File: src/rtl/sa_pkg.sv
// rtl/sa_pkg.sv - shared types and constants for the systolic array job sequencer
package sa_pkg;

  localparam int SA_N              = 4;
  localparam int SA_DW             = 8;
  localparam int SA_AW             = 8;
  localparam int SA_COMPUTE_CYCLES = 15;
  localparam int CLEAR_CYCLES      = 2;

  // Lane x of a packed word occupies [x*SA_LANE_W +: SA_LANE_W]
  localparam int SA_LANE_W = SA_DW;
  localparam int SA_WORD_W = SA_N * SA_LANE_W;

  typedef enum logic [2:0] {
    S_IDLE,
    S_FETCH,
    S_CLEAR,
    S_LOAD,
    S_COMPUTE,
    S_DRAIN,
    S_DONE
  } sa_seq_state_t;

endpackage

File: src/rtl/sa_operand_stage.sv
// rtl/sa_operand_stage.sv - 2N-word operand staging buffer (A words 0..N-1, B words N..2N-1)
module sa_operand_stage
  import sa_pkg::*;
#(
  parameter int N  = SA_N,
  parameter int DW = SA_DW
) (
  input  logic                    clk,
  input  logic                    wr_en,
  input  logic [$clog2(2*N)-1:0]  wr_idx,
  input  logic [N*DW-1:0]         wr_data,
  input  logic [$clog2(N)-1:0]    rd_idx,
  output logic [N*DW-1:0]         rd_a,
  output logic [N*DW-1:0]         rd_b
);

  localparam int IW = $clog2(2*N);

  // Contents are refilled by every job before use, so no reset is needed
  logic [N*DW-1:0] stage_mem [2*N];

  always_ff @(posedge clk) begin
    if (wr_en) begin
      stage_mem[wr_idx] <= wr_data;
    end
  end

  assign rd_a = stage_mem[IW'(rd_idx)];
  assign rd_b = stage_mem[IW'(rd_idx) + IW'(N)];

endmodule

File: src/rtl/sa_job_sequencer.sv
// rtl/sa_job_sequencer.sv - fetch/clear/load/compute/drain job controller for the 4x4 systolic array
module sa_job_sequencer
  import sa_pkg::*;
#(
  parameter int N              = SA_N,
  parameter int DW             = SA_DW,
  parameter int AW             = SA_AW,
  parameter int COMPUTE_CYCLES = SA_COMPUTE_CYCLES
) (
  input  logic              clk,
  input  logic              rst,
  input  logic              start,
  input  logic              abort,
  input  logic [AW-1:0]     base_a,
  input  logic [AW-1:0]     base_b,
  input  logic [AW-1:0]     base_c,
  output logic              busy,
  output logic              done,
  output logic              mem_rd_en,
  output logic [AW-1:0]     mem_rd_addr,
  input  logic [N*DW-1:0]   mem_rd_data,
  output logic              sa_rstn,
  output logic              sa_en,
  output logic [N*DW-1:0]   sa_shift_a,
  output logic [N*DW-1:0]   sa_shift_b,
  input  logic [N*DW-1:0]   sa_shift_out,
  output logic              res_wr_en,
  output logic [AW-1:0]     res_wr_addr,
  output logic [N*DW-1:0]   res_wr_data
);

  localparam int WW           = N * DW;
  localparam int FETCH_CYCLES = 2 * N + 1;
  localparam int MAX_CYCLES   = (COMPUTE_CYCLES > FETCH_CYCLES) ? COMPUTE_CYCLES : FETCH_CYCLES;
  localparam int CW           = $clog2(MAX_CYCLES + 1);
  localparam int IW           = $clog2(2 * N);
  localparam int LW           = $clog2(N);

  sa_seq_state_t state, state_nxt;
  logic [CW-1:0] cnt, cnt_nxt;
  logic          last;
  logic [AW-1:0] base_a_q, base_b_q, base_c_q;

  logic          stage_wr_en;
  logic [IW-1:0] stage_wr_idx;
  logic [LW-1:0] stage_rd_idx;
  logic [WW-1:0] stage_rd_a, stage_rd_b;

  always_ff @(posedge clk or posedge rst) begin
    if (rst) begin
      state    <= S_IDLE;
      cnt      <= '0;
      base_a_q <= '0;
      base_b_q <= '0;
      base_c_q <= '0;
    end else begin
      state <= state_nxt;
      cnt   <= cnt_nxt;
      if (state == S_IDLE && start) begin
        base_a_q <= base_a;
        base_b_q <= base_b;
        base_c_q <= base_c;
      end
    end
  end

  always_comb begin
    state_nxt   = state;
    cnt_nxt     = cnt + CW'(1);
    last        = 1'b0;
    busy        = (state != S_IDLE);
    done        = 1'b0;
    mem_rd_en   = 1'b0;
    mem_rd_addr = '0;
    sa_rstn     = 1'b1;
    sa_en       = 1'b0;
    sa_shift_a  = '0;
    sa_shift_b  = '0;
    res_wr_en   = 1'b0;
    res_wr_addr = '0;
    res_wr_data = '0;
    stage_wr_en = 1'b0;
    case (state)
      S_IDLE: begin
        cnt_nxt = '0;
        if (start) state_nxt = S_FETCH;
      end
      S_FETCH: begin
        last = (cnt == CW'(FETCH_CYCLES - 1));
        if (cnt < CW'(N)) begin
          mem_rd_en   = 1'b1;
          mem_rd_addr = base_a_q + AW'(cnt);
        end else if (cnt < CW'(2 * N)) begin
          mem_rd_en   = 1'b1;
          mem_rd_addr = base_b_q + AW'(cnt - CW'(N));
        end
        // Read data lags the strobe by one cycle, so step f stores word f-1
        stage_wr_en = (cnt != '0);
        if (last) state_nxt = S_CLEAR;
      end
      S_CLEAR: begin
        sa_rstn = 1'b0;
        last    = (cnt == CW'(CLEAR_CYCLES - 1));
        if (last) state_nxt = S_LOAD;
      end
      S_LOAD: begin
        sa_en      = 1'b1;
        sa_shift_a = stage_rd_a;
        sa_shift_b = stage_rd_b;
        last       = (cnt == CW'(N - 1));
        if (last) state_nxt = S_COMPUTE;
      end
      S_COMPUTE: begin
        last = (cnt == CW'(COMPUTE_CYCLES - 1));
        if (last) state_nxt = S_DRAIN;
      end
      S_DRAIN: begin
        res_wr_en   = 1'b1;
        res_wr_addr = base_c_q + AW'(cnt);
        res_wr_data = sa_shift_out;
        last        = (cnt == CW'(N - 1));
        if (last) state_nxt = S_DONE;
      end
      S_DONE: begin
        done      = 1'b1;
        cnt_nxt   = '0;
        state_nxt = S_IDLE;
      end
      default: begin
        state_nxt = S_IDLE;
      end
    endcase
    if (last) cnt_nxt = '0;
    if (abort && state != S_IDLE) begin
      state_nxt = S_IDLE;
      cnt_nxt   = '0;
    end
  end

  // Columns/rows are shifted in last-first so word 0 ends nearest the array edge
  assign stage_wr_idx = IW'(cnt - CW'(1));
  assign stage_rd_idx = LW'(N - 1) - LW'(cnt);

  sa_operand_stage #(
    .N  (N),
    .DW (DW)
  ) u_stage (
    .clk     (clk),
    .wr_en   (stage_wr_en),
    .wr_idx  (stage_wr_idx),
    .wr_data (mem_rd_data),
    .rd_idx  (stage_rd_idx),
    .rd_a    (stage_rd_a),
    .rd_b    (stage_rd_b)
  );

endmodule

File: config.mk
export PLATFORM = ihp-sg13g2
export DESIGN_NAME = sa_job_sequencer
export DESIGN_NICKNAME = d
export VERILOG_FILES = /design/src/rtl/sa_pkg.sv /design/src/rtl/sa_operand_stage.sv /design/src/rtl/sa_job_sequencer.sv
export SDC_FILE = /design/constraint.sdc
export NUM_CORES = 1
export LEC_CHECK = 0
export BUFFER_PORTS_ARGS = -buffer_cell sg13g2_buf_4
export CORE_MARGIN = 35
export CORE_UTILIZATION = 58
export CTS_CLUSTER_DIAMETER = 80
export CTS_CLUSTER_SIZE = 6
export DETAILED_ROUTE_END_ITERATION = 12
export GPL_TIMING_DRIVEN = 0
export PLACE_DENSITY_LB_ADDON = 0.25
export SLEW_MARGIN = 0
export SYNTH_ARGS = -nofsm -noshare
export SYNTH_HDL_FRONTEND = slang
export SYNTH_SLANG_ARGS = --single-unit
File: constraint.sdc
create_clock -name clk -period 1.5 [get_ports clk]
set_clock_uncertainty 0.2 [all_clocks]
set_input_delay 0.15 -clock clk [delete_from_list [all_inputs] [get_ports clk]]
set_output_delay 0.15 -clock clk [all_outputs]
set_load 0.01 [all_outputs]
=== After elaboration in Yosys (flattened, before gate mapping) ===
Memory sizes are Yosys's and may differ from the RTL's.
Index checks and enable logic that the tools add are counted.

* Eq/ne operators: 16
* Order comparisons: 2
* Reduce and logical (&&, ||, !) cells: 8
* $add $sub $neg: 8
* Muxes and demuxes: 29

{| class="wikitable"
|+ Operators by type and width
! operator !! number
|-
| $mux 32 || 3
|-
| $mux 8 || 4
|-
| $mux 3 || 7
|-
| $pmux 3 s6 || 1
|-
| $add 8x4->8 || 2
|-
| $ne 3x3->1 const B || 5
|-
| $mux 4 || 3
|-
| $mux 1 || 10
|-
| $eq 3x3->1 const B || 3
|-
| $add 8x8->8 || 1
|-
| $eq 4x4->1 const B || 2
|-
| $eq 3x2->1 const B || 2
|-
| $reduce_and 6->1 || 1
|-
| $sub 4x3->5 const B || 1
|-
| $add 4x1->4 const B || 1
|-
| $eq 4x1->1 const B || 1
|-
| $eq 4x2->1 const B || 1
|-
| $lt 4x3->1 const B || 1
|-
| $lt 4x4->1 const B || 1
|-
| $pmux 1 s4 || 1
|-
| $reduce_bool 4->1 || 1
|-
| $reduce_or 2->1 || 2
|-
| $add 2x3->3 const B || 1
|-
| $eq 3x1->1 const B || 1
|-
| other kinds (6) || 7
|}

* Input port bits: 92
* Logic and storage cells: 69
* Register bits: 31
* Output and inout port bits: 118
* Memories: 1
* RAM bits: 256

{| class="wikitable"
|+ Memories
! name !! words !! width !! rd ports !! clocked after Yosys merged registers in !! write ports !! RTL line !! RTL
|-
| u_stage.stage_mem || 8 || 32 || 2 || 0 || 1 || sa_operand_stage.sv:20 || <nowiki>logic [N*DW-1:0] stage_mem [2*N];</nowiki>
|}

=== Logic depth before layout (Yosys ltp) ===
Gate-level depths: netlist (run 1).

* Depth in word-level cells: 5
* Mapped depth: 9
* Mapped depth without buffers: 7

=== By module ===
From an unflattened synthesis (run 1), not the netlist that was laid out.

* Cells, all modules: 1018
* Area total of the unflattened synthesis: 25626.5 um^2

{| class="wikitable"
|+ By module, submodules not included
! module !! sequential area each (um^2) !! cells each !! instances !! area each (um^2)
|-
| sa_operand_stage || 12541.1 || 664 || 1 || 20880.1
|-
| sa_job_sequencer || 1518.7 || 354 || 1 || 4746.4
|}

=== Least setup slack after synthesis (run 1) ===
No wires, ideal clock.

* Kind: flip-flop to output port
* Start point: register cnt[1]
* End point: output port mem_rd_addr[6]
* Cell stages (with the launch flop): 9
* Data required time: 1.150 ns
* Setup slack: 0.063 ns
* Data arrival time: 1.087 ns
* Path buffers: 2
* Path through: dfrbpq_1 > buf_16 > buf_16 > a22oi_1 > nor3_2 > nand4_1 > xnor2_1 > a22oi_1 > nand3_1

* Longest elaborated chain between the ends: 5
* Elaborated cells between the ends (all ways): 8
* Those cells by class: 3 x add/sub; 2 x order compare; 3 x mux

{| class="wikitable"
|+ Ends and longest elaborated chain
! what !! RTL line !! RTL
|-
| from (decl) || sa_job_sequencer.sv:40 || <nowiki>logic [CW-1:0] cnt, cnt_nxt;</nowiki>
|-
| from (signal assigned) || sa_job_sequencer.sv:58 || <nowiki>cnt <= cnt_nxt;</nowiki>
|-
| $sub 4x3->5 || sa_job_sequencer.sv:95 || <nowiki>mem_rd_addr = base_b_q + AW'(cnt - CW'(N));</nowiki>
|-
| $add 8x8->8 || sa_job_sequencer.sv:95 ||
|-
| $mux 8 || sa_job_sequencer.sv:93 || <nowiki>end else if (cnt < CW'(2 * N)) begin</nowiki>
|-
| $mux 8 * || sa_job_sequencer.sv:90 || <nowiki>if (cnt < CW'(N)) begin</nowiki>
|-
| $mux 8 * || sa_job_sequencer.sv:83 || <nowiki>case (state)</nowiki>
|-
| to (decl) || sa_job_sequencer.sv:20 || <nowiki>output logic [AW-1:0] mem_rd_addr,</nowiki>
|}

Mark *: on every way between the ends. The rest lies on a longest branch, timed or not.

=== Worst setup path in the final report (run 1) ===
* Start point: register cnt[1]
* End point: output port res_wr_addr[3]

* Longest elaborated chain between the ends: 2

{| class="wikitable"
|+ Ends and longest elaborated chain
! what !! RTL line !! RTL
|-
| $add 8x4->8 || sa_job_sequencer.sv:119 || <nowiki>res_wr_addr = base_c_q + AW'(cnt);</nowiki>
|-
| $mux 8 || sa_job_sequencer.sv:83 ||
|-
| to (decl) || sa_job_sequencer.sv:28 || <nowiki>output logic [AW-1:0] res_wr_addr,</nowiki>
|}

No other way between the ends.

==> impl_metrics.tcl, run 1 <==
set metrics [dict create \
    area_delta_synth_final_pct 53.68 \
    ys_types 36 \
    vias_per_cell 7.171 \
    setup_ws_ps -702.5 \
    finalSetupViolCount 384 \
    grt_max_degree 9 \
    end_kind "primary output" \
    layout.nets 1861 \
    max_freq_mhz 454.0 \
    start_kind "register" \
    core_um2 42720 \
    pre_cts_slack_ps -1165 \
    r2r-start "cnt[1]" \
    antenna_found_initial 0 \
    port_buffers 177 \
    violations "setup timing" \
    synthCells 1025 \
    n_tap_cell 0 \
    period_share_pct 146.8 \
    ir_worst_vdd_v 0.007495 \
    required_ps 1150 \
    ys_ff_latch 287 \
    clkTransAtPathRegs_ps 30 \
    clock_latency_ps 330 \
    clk_root_buffer_cell "buf_8" \
    status "finished, violations left" \
    cts_max_level 3 \
    setup_tns_ps -103690 \
    relSlewSlack_pct 88.78 \
    synth-warning-count 1 \
    synth_top_area_share_pct 55.27 \
    crit_fanout 3 \
    final_core_util_pct 91.52 \
    path_class "reg -> out" \
    post_dp_cell_area_um2 30320 \
    drt_iter0_drc 1488 \
    r2r_slack_ps -490 \
    p_per_area_nw_per_um2 627.4 \
    cts_tree "done" \
    finalInstanceArea_um2 39100 \
    cts_buffers 57 \
    drv_slew 0 \
    die_h_um 279.4 \
    min_period_ps 2202 \
    gp_congestion 0.6182 \
    grt_use_total_pct 12.64 \
    drtPass1Iterations 5 \
    grt_pass1_wl_um 108700 \
    wire_per_inst_um 50.59 \
    cts_buffer_depth 3 \
    die_w_um 279.4 \
    hpwl_um 43430 \
    antenna_cells 0 \
    tightest_slew_ps 281.3 \
    use_metal4_pct 1.485 \
    p_total_mw 24.53 \
    start_util_pct 59.55 \
    num_rows 54 \
    arrival_ps 1850 \
    use_metal2_pct 32.86 \
    use_metal3_pct 17.92 \
    syn_area_per_cell_um2 24.82 \
    grt_pass1_vias 11980 \
    yosysTopAreaCell "dfrbpq_1" \
    die_area_um2 78080 \
    io_pins 210 \
    power_leakage_nw 790.4 \
    yosysSeqAreaShare_pct 55.27 \
    vias 12678 \
    layout-drive-gt1-share_pct 31.11 \
    reg2reg_depth 12 \
    grt_overflow 0 \
    top_usage_layer "Metal2" \
    drv_cap 0 \
    ys_top_cells_by_area "dfrbpq_1 (55%), mux2_1 (20%), mux4_1 (9.6%), nor2b_1 (2.4%), buf_1 (1.6%)" \
    hold_class "in -> async" \
    grt_setup_unrepaired "true" \
    routed_wl_um 89440 \
    finalHoldViolCount 0 \
    drv_fanout 0 \
    cts_sinks 287 \
    detail-route-antenna-nets 0 \
    netlist_area_um2 25440 \
    remaining_drc_errors 0 \
    r2r_end "state[1]" \
]
## synth_stat cells (all sizes together)
cell and instances:
xor2 7, nor2b 68, nor4 3, a22oi 5, nand2 24, or4 1, a21o 4, nand4 8
a21oi 15, nand3 16, or2 3, and2 35, nand2b 2, mux4 64, nor3 11, tiehi 1
dfrbpq 287, mux2 281, xnor2 19, nor2 36, buf 107, and3 2, nand3b 2, inv 14
o21ai 10
## layout by cell type, fill, tap and decap left out, types with 6 or more instances in the layout
| cell | Yosys | routed |
|---|---|---|
| xnor2_1 | 19 | 19 |
| a21oi_2 | 1 | 6 |
| nor2_2 | 2 | 19 |
| buf_2 | 30 | 40 |
| nand2_1 | 23 | 19 |
| a21oi_1 | 14 | 9 |
| buf_4 | 10 | 121 |
| inv_1 | 13 | 9 |
| nand3_1 | 16 | 16 |
| nor2b_2 | 1 | 56 |
| nand4_1 | 8 | 8 |
| buf_1 | 55 | 108 |
| nor2b_1 | 67 | 12 |
| mux2_1 | 281 | 281 |
| mux4_1 | 64 | 64 |
| and2_1 | 35 | 20 |
| and2_2 | 0 | 15 |
| nor2_1 | 34 | 17 |
| dfrbpq_1 | 287 | 282 |
| dlygate4sd3_1 | 0 | 58 |
| buf_8 | 10 | 158 |
| o21ai_1 | 10 | 10 |
| buf_16 | 2 | 109 |
| nor3_2 | 4 | 6 |
| tiehi | 1 | 256 |
| xor2_1 | 7 | 7 |
## metrics by stage
| stage | hold WS [ps] | instances |
|---|---|---|
| after floorplan | 81.31 | 1280 |
| after global placement | 107.8 | 1457 |
| after detailed placement | 109.4 | 1521 |
| after CTS | 2.744 | 1738 |
| after global routing | 71.07 | 1768 |
| final | 79.40 | 1768 |
## cells by family after synthesis
| kind of cell | count (synthesis) | synth area share (%) |
|---|---|---|
| flip-flops | 287 | 55.27 |
| AO/OA/AOI/OAI | 34 | 1.326 |
| AND/OR/NAND/NOR | 211 | 7.467 |
| multiplexers | 345 | 29.63 |
| other | 1 | 0.02853 |
| buffers and inverters | 121 | 4.800 |
| XOR/XNOR | 26 | 1.484 |
## timing repair
action | CTS | global route
resized for setup | 488 | 98
pin swaps | 42 | 35
setup buffers | 108 | 46
hold endpoints to repair | 287 | 0
gates cloned | 0 | 0
setup endpoints to repair | 376 | 385
hold buffers | 58 | 0
## worst max-delay path by stage
stage                       from             end  slack (ps)  cells after the start
after floorplan           cnt[1]  mem_rd_addr[6]          60                      8
after global placement    cnt[1]  sa_shift_b[20]        -280                      7
after detailed placement  cnt[0]  sa_shift_a[21]       -1170                     10
after CTS                 cnt[1]  mem_rd_addr[6]        -410                      9
after global routing      cnt[1]  res_wr_addr[3]        -810                     11
final                     cnt[1]  res_wr_addr[3]        -700                     11
## worst max-delay path, stage by stage, from the launching register on
cell,delay [ps]
dfrbpq_2,220
buf_1,100
buf_8,80
buf_8,70
a22oi_1,160
buf_1,130
buf_2,90
or2_1,110
a21oi_2,100
xnor2_1,160
nor2_1,140
buf_4,140
## layout make-up
type,count,area [um^2]
Sequential cell,287,14070
Multi-Input combinational cell,616,10520
Timing Repair Buffer,439,8205
Fill cell,737,3622
Clock buffer,57,2390
Buffer,98,1927
Tie cell,256,1858
Inverter,14,123.4
Clock inverter,1,5.443
## metal layers
| metal | wire [um] | vias to the layer above | part of all wire [%] |
|---|---|---|---|
| Metal2 | 44290 | 6395 | 50 |
| Metal5 | 170 | - | 0.19 |
| Metal1 | - | 5164 | - |
| Metal3 | 34200 | 1078 | 38 |
| Metal4 | 10780 | 41 | 12 |
## registers in the layout, indices dropped and copies added (netlist names)
name	cells
base_c_q	8
cnt	4
base_b_q	8
state	3
u_stage.stage_mem	256
base_a_q	8
## where the power goes
part           total (mW)  internal, mW  switching (mW)
clock network        7.79          5.06            2.73
registers            13.0          12.3           0.773
logic                3.69          2.24            1.44
Note: power is estimated with default switching activity, not from simulation.
==> run 2: changes to the inputs <==
Settings changed: HOLD_SLACK_MARGIN set to 0.12.
==> run 2 against run 1 <==
  * Largest cell class unchanged
  * Highest routed layer unchanged
  * The flow still finishes with violations (setup timing)
  * Non-clock buffer count rose by 48
  * Critical path depth did not move
  * Setup slack improved by 8.1 ps
==> impl_metrics.tcl, run 2 (synthesis gave the netlist of run 1 again) <==
set metrics [dict create \
    layout.nets 1909 \
    cp_num_cells 11 \
    min_period_ps 2194 \
    start_util_pct 59.55 \
    drtPass1Iterations 5 \
    cp_slowest_cell "dfrbpq_2" \
    cts_tree "done" \
    start_kind "register" \
    setup_ws_ps -694.4 \
    violations "setup timing" \
    drt_iter0_drc 1653 \
    area_delta_synth_final_pct 58.55 \
    vias_per_cell 7.322 \
    wire_per_inst_um 51.88 \
    clk_root_buffer_cell "buf_8" \
    finalHoldViolCount 0 \
    end_kind "primary output" \
    num_rows 54 \
    die_area_um2 78080 \
    die_h_um 279.4 \
    reg2reg_depth 13 \
    core_um2 42720 \
    final_core_util_pct 94.42 \
    drv_slew 0 \
    period_share_pct 146.3 \
    grt_use_total_pct 13.47 \
    cts_max_level 3 \
    hold_class "reg -> reg" \
    finalSetupViolCount 386 \
    status "finished, violations left" \
    tightest_slew_ps 321.3 \
    layout-drive-gt1-share_pct 31.88 \
    regMostFlops "u_stage.stage_mem" \
    crit_fanout 4 \
    min_path_cells 1 \
    arrival_ps 1840 \
    n_tap_cell 0 \
    io_pins 210 \
    antenna_cells 0 \
    port_buffers 177 \
    largest_register_ffs 256 \
    mostFrequentLayoutCell "dfrbpq_1" \
    gp_congestion 0.6182 \
    relSlewSlack_pct 87.19 \
    grt_pass1_vias 12384 \
    routed_wl_um 94220 \
    antenna_found_initial 0 \
    max_freq_mhz 455.7 \
    clock_latency_ps 330 \
    path_class "reg -> out" \
    required_ps 1150 \
    grt_pass1_wl_um 115300 \
    path_buf_inv 6 \
    cts_buffers 57 \
    detail-route-antenna-nets 0 \
    path_cells "buf_8, buf_8, a22oi_1, buf_4, nor4_2, nor4_2, buf_2, buf_2, xnor2_1, nor2_1, buf_4" \
    cts_sinks 287 \
    drv_fanout 0 \
    vias 13296 \
    ir_worst_vdd_v 0.01038 \
    grt_overflow 0 \
    cts_buffer_depth 3 \
    hpwl_um 43430 \
    p_per_area_nw_per_um2 620.6 \
    critPathTopFamily "buffers and inverters" \
    max_stage_delay_ps 200 \
    die_w_um 279.4 \
    p_total_mw 25.03 \
    layout.cells.most_common_list "dfrbpq_1 (282), mux2_1 (281), tiehi (256)" \
    power_leakage_nw 767.8 \
    grt_setup_unrepaired "true" \
    clkTransAtPathRegs_ps 30 \
    grt_max_degree 9 \
    drv_cap 0 \
    remaining_drc_errors 0 \
]
## run 2: layer usage
layer,wire length (um),vias up,track usage (%)
Metal1,-,5274,-
Metal2,45740,6716,35.43
Metal3,36540,1269,18.67
Metal4,11790,37,1.727
Metal5,152,-,0
## run 2: final cells by class
type                       count  area, um^2
sequential                   287       14070
clock inverter                 1       5.443
clock buffer                  57        2390
timing repair buffer         487        9295
buffer                        98        2014
tie                          256        1858
multi-input combinational    616       10570
fill                         545        2382
inverter                      14       132.5
## run 2: stage by stage
| stage | TNS [ps] | instances | hold slack [ps] | area, um^2 | worst slack (ps) |
|---|---|---|---|---|---|
| floorplan | 0 | 1280 | 81.31 | 27290 | 63.16 |
| global route | -125410 | 1816 | 125.2 | 40340 | -769.5 |
| finish | -108010 | 1816 | 119.5 | 40340 | -694.4 |
| CTS | -43300 | 1780 | 120.0 | 39060 | -410.1 |
| detailed placement | -133710 | 1521 | 109.4 | 30320 | -1165 |
| global placement | -13300 | 1457 | 107.8 | 29860 | -283.6 |
## run 2: final timing paths
check	start	to	slack [ps]
min in group asynchronous	rst	state[1]	470
hold / removal	u_stage.stage_mem[6][12]	u_stage.stage_mem[6][12]	120
setup reg to reg	cnt[1]	state[2]	-490
setup / recovery	cnt[0]	res_wr_addr[5]	-690
max in group asynchronous	rst	base_c_q[2]	40
hold reg to reg	u_stage.stage_mem[6][12]	u_stage.stage_mem[6][12]	120
## run 2: repair_timing
item | in CTS | in global routing
gates cloned | 0 | 0
pin swaps | 42 | 40
endpoints found under the setup margin | 376 | 390
resized for setup | 488 | 143
hold buffers | 100 | 0
setup buffers | 108 | 56
hold endpoints to repair | 290 | 0
## run 2: power breakdown
group	switching [mW]	internal, mW	total, mW
Sequential	0.810	12.3	13.1
Clock	2.76	5.06	7.83
Combinational	1.57	2.55	4.13
Total	5.14	19.9	25.0
==> run 3: changes to the inputs <==
Settings changed: CORE_UTILIZATION 58 to 52, SKIP_LAST_GASP set to 1.
Clock period 1.5 ns to 2.01 ns, I/O delays scaled along.
==> run 3 against run 2 <==
  * The flow now finishes without violations
  * Utilization is 20 points lower
  * Clock power is 20% lower
  * Sequential power is 27% lower
  * Total power is 28% lower
  * Flip-flop and latch count stayed put
==> impl_metrics.tcl, run 3 (synthesis gave the netlist of run 1 again) <==
set metrics [dict create \
    antenna_cells 0 \
    crit_fanout 6 \
    grt_max_degree 9 \
    post_dp_cell_area_um2 30320 \
    cts_tree "done" \
    layout-drive-gt1-share_pct 21.86 \
    final_core_util_pct 74.74 \
    die_area_um2 84790 \
    layout.cells.non_filler 1706 \
    path_class "reg -> out" \
    min_from "u_stage.stage_mem[4][7]" \
    critPathTopFamily "buffers and inverters" \
    routed_wl_um 59360 \
    grt_pass1_wl_um 85720 \
    drtPass1Iterations 5 \
    antenna_found_initial 0 \
    core_um2 47570 \
    cts_buffers 58 \
    area_delta_synth_final_pct 39.77 \
    port_buffers 177 \
    gp_congestion 0.5247 \
    use_metal3_pct 13.89 \
    relSlewSlack_pct 84.89 \
    cts_buffer_depth 3 \
    p_int_mw 15.08 \
    pwr-share-seq_pct 52.7 \
    path_cells "buf_8, buf_1, a21o_1, a21oi_2, nor2_1, or4_1, buf_1, a21o_1, nand3_1, buf_4" \
    n_tap_cell 0 \
    clk_root_buffer_cell "buf_8" \
    placed_cells 1521 \
    r2r_end "u_stage.stage_mem[3][29]" \
    drv_fanout 0 \
    die_h_um 291.2 \
    max_freq_mhz 506.4 \
    end_kind "primary output" \
    use_metal4_pct 0.1640 \
    drv_slew 0 \
    power_leakage_nw 1121 \
    status "complete, no violations" \
    pre_cts_slack_ps -853.1 \
    p_per_area_nw_per_um2 510.4 \
    use_metal2_pct 22.13 \
    wire_per_inst_um 34.79 \
    num_rows 57 \
    finalSetupViolCount 0 \
    r2r_slack_ps 80 \
    clkTransAtPathRegs_ps 20 \
    setup_ws_ps 35.32 \
    layout.cells.most_common_list "dfrbpq_1 (285), mux2_1 (281), tiehi (256)" \
    pwr-share-clk_pct 34.6 \
    finalHoldViolCount 0 \
    period_share_pct 98.24 \
    r2r-start "cnt[1]" \
    grt_use_total_pct 8.841 \
    path_buf_inv 4 \
    regMostFlops "u_stage.stage_mem" \
    largest_register_ffs 256 \
    top_usage_layer "Metal2" \
    swShare_pct 16.91 \
    arrival_ps 1570 \
    drt_iter0_drc 440 \
    detail-route-antenna-nets 0 \
    power.switching_mw 3.069 \
    whs_endpoint "u_stage.stage_mem[4][7]" \
    drv_cap 0 \
    start_util_pct 53.47 \
    fin_hold_ws_ps 115.5 \
    grt_pass1_vias 10648 \
    mostFrequentLayoutCell "dfrbpq_1" \
    tightest_slew_ps 379.0 \
    pwr-share-comb_pct 12.6 \
    remaining_drc_errors 0 \
    die_w_um 291.2 \
    grt_setup_unrepaired "true" \
    cts_max_level 3 \
    reg2reg_depth 10 \
    start_kind "register" \
    hold_class "reg -> reg" \
    layout.nets 1790 \
    required_ps 1610 \
    clock_latency_ps 330 \
    min_path_cells 1 \
    io_pins 210 \
    vias 9734 \
    cts_sinks 287 \
    grt_overflow 0 \
    vias_per_cell 5.706 \
    finalInstanceArea_um2 35560 \
    cp_slowest_cell "or4_1" \
    hpwl_um 44690 \
    max_stage_delay_ps 210 \
    min_period_ps 1975 \
    ir_worst_vdd_v 0.01448 \
]
-- run 3: final cells by class --
type,instances,area (um^2)
multi-input cells,616,10230
flip-flops and latches,287,14060
tie cells,256,1858
fillers,1749,12020
clock inverters,3,23.59
inverters,14,83.46
plain buffers,105,1294
clock buffers,65,2752
repair buffers,360,5255
-- run 3: per-layer routing --
metal   wire length [um]  vias to the layer above  share of wire, %
Metal4              1213                        2               2.0
Metal5                28                        -             0.047
Metal3             25200                      155                42
Metal2             32920                     4554                55
Metal1                 -                     5023                 -
-- run 3: worst reg2reg max path, stage by stage, from the launching register on --
cell	delay, ps
dfrbpq_2	200
buf_16	80
buf_16	70
buf_16	70
buf_1	100
nor2_1	150
nand4_1	180
buf_2	160
buf_2	130
buf_1	250
mux2_1	200
-- run 3: timing repair --
action,CTS,global route
hold buffers,94,0
gates resized for setup,88,28
setup endpoints to repair,157,130
pin swaps,5,10
endpoints found under the hold margin,287,0
setup buffers,1,24
-- run 3: how the worst max path moves through the flow --
stage	startpoint	to	slack, ps	depth (start not counted)
4_1_cts	cnt[0]	sa_shift_a[27]	-30	10
2_1_floorplan	cnt[1]	mem_rd_addr[6]	520	8
6_report	cnt[0]	mem_rd_addr[5]	40	10
3_3_place_gp	cnt[1]	sa_shift_a[8]	170	7
3_5_place_dp	cnt[0]	sa_shift_a[21]	-850	10
5_1_grt	cnt[0]	mem_rd_addr[5]	-70	10
-- run 3: power groups by stage --
stage	registers, mW	logic (mW)	clock network (mW)
3_5_place_dp	9.63	1.83	0
2_1_floorplan	9.46	1.47	0
3_3_place_gp	9.58	1.76	0
6_report	9.57	2.29	6.28
5_1_grt	9.65	2.45	6.51
4_1_cts	9.56	2.20	6.30
-- run 3: stage by stage --
stage	total power [mW]	setup TNS (ps)
4_1_cts	18.07	-54.36
2_1_floorplan	10.93	0
6_report	18.15	0
5_1_grt	18.61	-360.2
3_5_place_dp	11.46	-23840
3_3_place_gp	11.34	0
